**config.mk**
```make
export PLATFORM = asap7
export DESIGN_NAME = poly_tone_gen
export DESIGN_NICKNAME = d
export VERILOG_FILES = /design/src/rtl/tone_pkg.sv /design/src/rtl/tone_channel.sv /design/src/rtl/poly_tone_gen.sv
export SDC_FILE = /design/constraint.sdc
export NUM_CORES = 1
export LEC_CHECK = 0
export BUFFER_PORTS_ARGS = -buffer_cell BUFx2_ASAP7_75t_R
export CELL_PAD_IN_SITES_DETAIL_PLACEMENT = 1
export CELL_PAD_IN_SITES_GLOBAL_PLACEMENT = 2
export CORE_ASPECT_RATIO = 0.7
export CORE_UTILIZATION = 44
export CORNER = BC
export CTS_CLUSTER_DIAMETER = 10
export CTS_CLUSTER_SIZE = 40
export DETAILED_ROUTE_END_ITERATION = 8
export GPL_ROUTABILITY_DRIVEN = 0
export PLACE_DENSITY = 0.81
export SETUP_SLACK_MARGIN = 5.0
export SKIP_LAST_GASP = 1
export SLEW_MARGIN = 20
export SYNTH_ARGS = -nofsm -noshare
export SYNTH_HDL_FRONTEND = slang
export SYNTH_HIERARCHICAL = 1
export SYNTH_MINIMUM_KEEP_SIZE = 0
export SYNTH_SLANG_ARGS = --single-unit
```
**constraint.sdc**
```tcl
# times in ps, capacitances in fF
create_clock -name clk -period 310 [get_ports clk]
set_input_delay 46.5 -clock clk [delete_from_list [all_inputs] [get_ports clk]]
set_output_delay 46.5 -clock clk [all_outputs]
set_load 5 [all_outputs]
```
**src/rtl/tone_pkg.sv**
```systemverilog
// tone_pkg: shared width helpers and reset constants for the poly_tone_gen block.
// No ports. Provides:
//   mix_w_f(vol_w, channels) - mix width, wide enough for every channel at full volume
//   chan_w_f(channels)       - channel index width, at least 1 bit
//   CHAN_RST_BIT             - fill bit for the reset value of the channel record
package tone_pkg;

    function automatic int mix_w_f(input int vol_w, input int channels);
        return vol_w + $clog2(channels + 1);
    endfunction

    function automatic int chan_w_f(input int channels);
        return (channels > 1) ? $clog2(channels) : 1;
    endfunction

    localparam logic CHAN_RST_BIT = 1'b0;

endpackage

```
**src/rtl/tone_channel.sv**
```systemverilog
// tone_channel: one square-wave tone voice with its programmable period, volume and gate.
// Ports:
//   clk, resetn         - clock, asynchronous active-low reset
//   wr_en               - load wr_period/wr_vol/wr_gate together on this edge
//   wr_period           - half-period in clk cycles (0 silences the voice)
//   wr_vol, wr_gate     - voice volume and gate
//   phase               - current square-wave level
//   vol                 - registered volume, fed to the mixer
//   active              - gate & (period != 0)
module tone_channel
    import tone_pkg::*;
#(
    parameter int PERIOD_W = 32,
    parameter int VOL_W    = 4
) (
    input  logic                clk,
    input  logic                resetn,
    input  logic                wr_en,
    input  logic [PERIOD_W-1:0] wr_period,
    input  logic [VOL_W-1:0]    wr_vol,
    input  logic                wr_gate,
    output logic                phase,
    output logic [VOL_W-1:0]    vol,
    output logic                active
);

    typedef struct packed {
        logic [PERIOD_W-1:0] period;
        logic [VOL_W-1:0]    vol;
        logic                gate;
        logic [PERIOD_W-1:0] cnt;
        logic                phase;
    } chan_t;

    localparam chan_t CHAN_RST = {$bits(chan_t){CHAN_RST_BIT}};

    chan_t chan_q, chan_d;

    // The countdown always works from the pre-write register values, so a
    // write landing on a reload edge only takes effect at the next reload.
    always_comb begin
        chan_d = chan_q;
        if (wr_en) begin
            chan_d.period = wr_period;
            chan_d.vol    = wr_vol;
            chan_d.gate   = wr_gate;
        end
        if (!chan_q.gate || chan_q.period == '0) begin
            chan_d.cnt   = '0;
            chan_d.phase = 1'b0;
        end else if (chan_q.cnt == '0) begin
            chan_d.cnt   = chan_q.period - PERIOD_W'(1);
            chan_d.phase = ~chan_q.phase;
        end else begin
            chan_d.cnt   = chan_q.cnt - PERIOD_W'(1);
        end
    end

    always_ff @(posedge clk or negedge resetn) begin
        if (!resetn) chan_q <= CHAN_RST;
        else         chan_q <= chan_d;
    end

    assign phase  = chan_q.phase;
    assign vol    = chan_q.vol;
    assign active = chan_q.gate && (chan_q.period != '0);

endmodule

```
**src/rtl/poly_tone_gen.sv**
```systemverilog
// poly_tone_gen: polyphonic square-wave tone generator with PCM mix and 1-bit sigma-delta output.
// Ports:
//   clk, resetn                    - clock, asynchronous active-low reset
//   wr_en, wr_chan                 - write strobe and target channel (>= CHANNELS ignored)
//   wr_period, wr_vol, wr_gate     - channel settings, loaded together
//   active                         - per-channel gate & (period != 0)
//   mix                            - registered sum of sounding channel volumes
//   speaker                        - sigma-delta bitstream of mix
module poly_tone_gen
    import tone_pkg::*;
#(
    parameter  int CHANNELS = 4,
    parameter  int PERIOD_W = 32,
    parameter  int VOL_W    = 4,
    localparam int MIX_W    = mix_w_f(VOL_W, CHANNELS),
    localparam int CHAN_W   = chan_w_f(CHANNELS)
) (
    input  logic                clk,
    input  logic                resetn,
    input  logic                wr_en,
    input  logic [CHAN_W-1:0]   wr_chan,
    input  logic [PERIOD_W-1:0] wr_period,
    input  logic [VOL_W-1:0]    wr_vol,
    input  logic                wr_gate,
    output logic [CHANNELS-1:0] active,
    output logic [MIX_W-1:0]    mix,
    output logic                speaker
);

    logic [CHANNELS-1:0] chan_we;
    logic [CHANNELS-1:0] phase;
    logic [VOL_W-1:0]    vol [CHANNELS];
    logic [MIX_W-1:0]    mix_d, mix_q, acc_d, acc_q;
    logic                speaker_d, speaker_q;

    // Out-of-range indices never match any channel, so such writes are dropped.
    genvar i;
    generate
        for (i = 0; i < CHANNELS; i++) begin : g_ch
            assign chan_we[i] = wr_en && (wr_chan == CHAN_W'(i));
            tone_channel #(
                .PERIOD_W (PERIOD_W),
                .VOL_W    (VOL_W)
            ) u_ch (
                .clk       (clk),
                .resetn    (resetn),
                .wr_en     (chan_we[i]),
                .wr_period (wr_period),
                .wr_vol    (wr_vol),
                .wr_gate   (wr_gate),
                .phase     (phase[i]),
                .vol       (vol[i]),
                .active    (active[i])
            );
        end
    endgenerate

    // Full-width sum cannot overflow; the accumulator carry is the output bit,
    // giving a ones density of mix / 2^MIX_W.
    always_comb begin
        mix_d = '0;
        for (int c = 0; c < CHANNELS; c++)
            mix_d = mix_d + (phase[c] ? MIX_W'(vol[c]) : MIX_W'(0));
        {speaker_d, acc_d} = {1'b0, acc_q} + {1'b0, mix_q};
    end

    always_ff @(posedge clk or negedge resetn) begin
        if (!resetn) begin
            mix_q     <= '0;
            acc_q     <= '0;
            speaker_q <= 1'b0;
        end else begin
            mix_q     <= mix_d;
            acc_q     <= acc_d;
            speaker_q <= speaker_d;
        end
    end

    assign mix     = mix_q;
    assign speaker = speaker_q;

endmodule
```
# After elaboration in Yosys (flattened, before gate mapping)
# Index checks and enable logic that the tools add are counted.
# classes
eq_ne	3
n_mux	16
n_reduce_logical	33
n_addsub	12
n_bitwise	4
# op_table
operator	n
zero test 32 bit	8
subtractor 32 x 1 -> 32 bit (second input constant)	8
2-to-1 mux 33 bit	4
2-to-1 mux 32 bit	4
nonzero test 32 bit	4
2-to-1 mux 4 bit	4
adder 7 x 7 -> 8 bit	1
logical AND 1 bit	8
nonzero test 2 bit	4
adder 6 x 4 -> 7 bit	1
adder 5 x 4 -> 6 bit	1
adder 4 x 4 -> 5 bit	1
== test 2 bit (second input constant)	2
zero test 1 bit	4
logical OR 1 bit	4
2-to-1 mux 1 bit	4
inverter 1 bit	4
== test 2 x 1 -> 1 bit (second input constant)	1
zero test 2 bit	1
# totals
regBits	295
elab_cells	91
output_inout_bits	12
input_bits	42

# Longest topological paths before layout
# depth
depth_word	4
mapped_depth	12
depth_no_buf	11

# Modules after synthesis
# Netlist, hierarchy kept.
# modules_own_cells
module	instances	cells_per_inst	area_each_um2	seq_area_each_um2
tone_channel	4	430	61.805	26.536
poly_tone_gen	1	101	13.589	5.307

# Worst setup path after synthesis
# OpenSTA, ideal clock, no wires.
# synth_timing
kind	flip-flop to flip-flop
from	reg g_ch[3].u_ch.chan_q, in the netlist g_ch[3].u_ch/vol[1]
to	reg mix_q[5], in the netlist mix[5]
synth_period_minus_slack_ps	275.4
setup_time_ps	14.7
stages_incl_launch_ff	13
slack_ps	34.6
arrival_ps	260.6
required_ps	295.3
path_buffers	1
cell_sequence	DFFASRHQNx1 > INVx1 > BUFx2 > AND2x2 > FAx1 > INVx1 > FAx1 > OR3x2 > INVx1 > FAx1 > INVx1 > MAJx2 > MAJx2
# synth_via
elab_chain_cells	2
# synth_lines
item	line	text
start, declared	tone_channel.sv:37	chan_t chan_q, chan_d;
start signal, assigned	tone_channel.sv:61	else chan_q <= chan_d;
2-to-1 mux 4 bit	poly_tone_gen.sv:63	mix_d = mix_d + (phase[c] ? MIX_W'(vol[c]) : MIX_W'(0));
adder 6 x 4 -> 7 bit	poly_tone_gen.sv:63	
named net mix_d[5]	poly_tone_gen.sv:33	logic [MIX_W-1:0] mix_d, mix_q, acc_d, acc_q;
end signal, assigned	poly_tone_gen.sv:73	mix_q <= mix_d;
end, declared	poly_tone_gen.sv:33	
# The timed path passes the listed nets, and every way through them passes these cells.
# A chain may end at the register's enable or synchronous reset.

==> results.tsv <==
metric	value	unit
status	finished clean	
worst-margin pin slew	201	ps
Die Height	22.4	um
Clock Skews	10.4	ps
commonest cells after routing, fill and taps aside	294 x DFFASRHQNx1, 294 x TIEHIx1, 172 x AO21x1	
DIE WIDTH	31.1	um
unrepaired setup endpoints after global routing	true	
# IOs	54	
synthesized instance count	1821	
final worst setup slack	7.99	ps
vias per inst	7.97	
critical path arrival	352	ps
hold crit path type	primary input to register	
drt pass-1 iters	4	
CTS tree	built	
WS Path Type	register to register	
Final ANT Viol Nets	0	
worst endpoint required time	360	ps
full die area	696	sq um
layout cell share with drive strength beyond 1	29.8	%
Final nets	2283	
CP delay by family, top	simple AND/OR/NAND/NOR gates	
vias in the first global route	17200	
Wirelength per Cell	2.89	um
Slew HR	37.3	%
Placed Area	283	sq um
pre-CTS WS	14.2	ps
GRT Overall Usage	12.0	%
total grt overflow	0	
clock sink count	294	
Critical Path End Type	register	
period utilization	97.4	%
Top cell by count, worst path	AND5x2	
Crit path largest cell delay	54	ps
pwr/cell area	37000	mW/mm^2
CP Cell Sequence	AND5x2 > AND5x2 > AO31x2 > OR3x2 > OR5x1 > XNOR2x2 > AND2x2	
area of the mapped netlist	261	sq um
achievable clock frequency	3310	MHz
CTS buffer count	15	
DR WL M3	3110	um
Core Region	588	sq um
crit path max fanout	12	
Async SR Flop Fraction	100	%
Row Count	75	
Pins Over Slew Limit	0	
max-cap violations	0	
Clock Tree Root	BUFx8	
buffer and inverter count on the worst path	0	
M2 wire length	3080	um
Leak	159	nW
clk slew on worst S/H paths	24	ps
Max stage delay cell, worst path	DFFASRHQNx1	
Startpoint Class	register	
sequential-to-total area share from yosys stat	42.7	%
tightest hold margin	1.38	ps
buffer depth of the longest clock path	3	
H-tree levels	1	
total power	11.0	mW
DR DRC count	0	
area growth from synthesis to layout	13.7	%
Setup Viol. Count Final	0	
worst vdd ir	10.9	mV
Final TNS setup	0	ps
DRT iter0 DRCs	449	
largest net degree at the start of global routing	70	
Yosys warning total	36	
worst skew pair latency	70	ps
Initial Util	44.3	%
fin crit period	302	ps
Top FF cell, synth	DFFASRHQNx1	
flops & latches, synth	294	
fillers	3876	
post-route cell area	297	sq um
WL final	7010	um
first-pass GRT wire length	10400	um
routed wl M4	745	um
routed vias	19300	
I/O Buffers	52	
diodes inserted	0	
post-synthesis area per instance	0.143	sq um
Hold Fails Final Rpt	0	
Netlist cell types	33	
Post-DP HPWL	5220	um
## power breakdown
group	switching, mW	internal (mW)
registers	0.446	1.75
clock network	0.610	0.471
logic	3.93	3.77
total	4.99	5.99
## per-layer routing
layer / GRT usage [%] / vias to the layer above / share of wire [%]
M7: 0 / - / 0
M6: 0 / 0 / 0
M5: 1.16 / 0 / 1.1
M4: 2.79 / 53 / 11
M3: 21.7 / 1117 / 44
M2: 33.3 / 11400 / 44
M1: - / 6716 / -
## kinds of logic (layout without fill, tap and decap cells)
family / count (synthesis) / in the layout / share of synthesized area (%)
adders and majority gates: 17 / 17 / 1.22
xor gates and xnor gates: 75 / 75 / 4.66
DFF: 294 / 294 / 42.7
buffers and inverters: 248 / 374 / 5.40
and+or+nand+nor: 744 / 744 / 27.2
AOI/OAI and AO/OA: 437 / 437 / 18.7
other: 6 / 295 / 0.101
## final cells by class
cell class	count	area, sq um	area share [%]
repair buffers	194	17.0	5.74
inverters	155	6.78	2.29
flip-flops and latches	294	111	37.6
clock buffers	16	4.55	1.53
tie cells	295	12.9	4.35
clock inverters	9	2.99	1.01
well taps	188	5.48	1.85
multi-input cells	1273	135	45.7
## metrics by stage
step,utilization (%),instances
after floorplan,-,2110
after global placement,48.1,2330
after detailed placement,48.1,2330
after CTS,50.0,2403
after global routing,50.4,2424
final,50.4,2424
## worst register-to-register path, stage delays in order, from the launching register on
cell         delay (ps)
DFFASRHQNx1          54
AND5x2               32
AND5x2               41
AO31x2               33
OR3x2                40
OR5x1                43
XNOR2x2              25
AND2x2               14
## Yosys cell counts (8+ instances only)
cell type / instances / share of area (%)
AND2x2: 162 / 5.4
AND3x1: 76 / 2.5
AND4x1: 96 / 3.8
AND5x1: 20 / 0.89
AND5x2: 8 / 0.89
AO21x1: 172 / 5.8
AO31x2: 40 / 3.6
AOI21x1: 24 / 1.1
BUFx2: 73 / 2.0
BUFx3: 16 / 0.54
DFFASRHQNx1: 294 / 43
FAx1: 13 / 1.0
INVx1: 155 / 2.6
NAND2x1: 101 / 3.4
NAND3x1: 16 / 0.98
NOR2x1: 147 / 4.9
OA21x2: 129 / 5.0
OAI21x1: 68 / 3.0
OR2x2: 12 / 0.40
OR3x1: 48 / 1.6
OR4x1: 36 / 1.4
OR5x1: 12 / 0.54
XNOR2x1: 9 / 0.60
XNOR2x2: 27 / 1.7
XOR2x2: 39 / 2.4
## registers in the layout, summed over array words and instances (netlist names)
signal / flops
speaker: 1
acc_q: 7
g_ch.u_ch/vol: 16
mix: 6
g_ch.u_ch/chan_q: 260
g_ch.u_ch/phase: 4
## what timing repair did
| item | in CTS | in global routing |
|---|---|---|
| pin swaps | 0 | 3 |
| setup buffers | 20 | 20 |
| hold buffers | 28 | 1 |
| hold endpoints to repair | 146 | 2 |
| gates resized for setup | 6 | 11 |
| cloned | 0 | 0 |
| setup endpoints to repair | 4 | 5 |
## final timing paths
| path | start | to | slack [ps] | depth (start not counted) |
|---|---|---|---|---|
| min | wr_period[27] | g_ch[3].u_ch/chan_q[65] | 1 | 2 |
| min reg2reg | acc_q[6] | speaker | 41 | 1 |
| max | g_ch[3].u_ch/chan_q[23] | g_ch[3].u_ch/chan_q[27] | 8 | 7 |
| min in group asynchronous | resetn | g_ch[2].u_ch/chan_q[6] | 2 | 3 |
| max in group asynchronous | resetn | g_ch[0].u_ch/chan_q[22] | 173 | 4 |
| max reg2reg | g_ch[3].u_ch/chan_q[23] | g_ch[3].u_ch/chan_q[27] | 8 | 7 |
(Power assumes the default switching activity.)
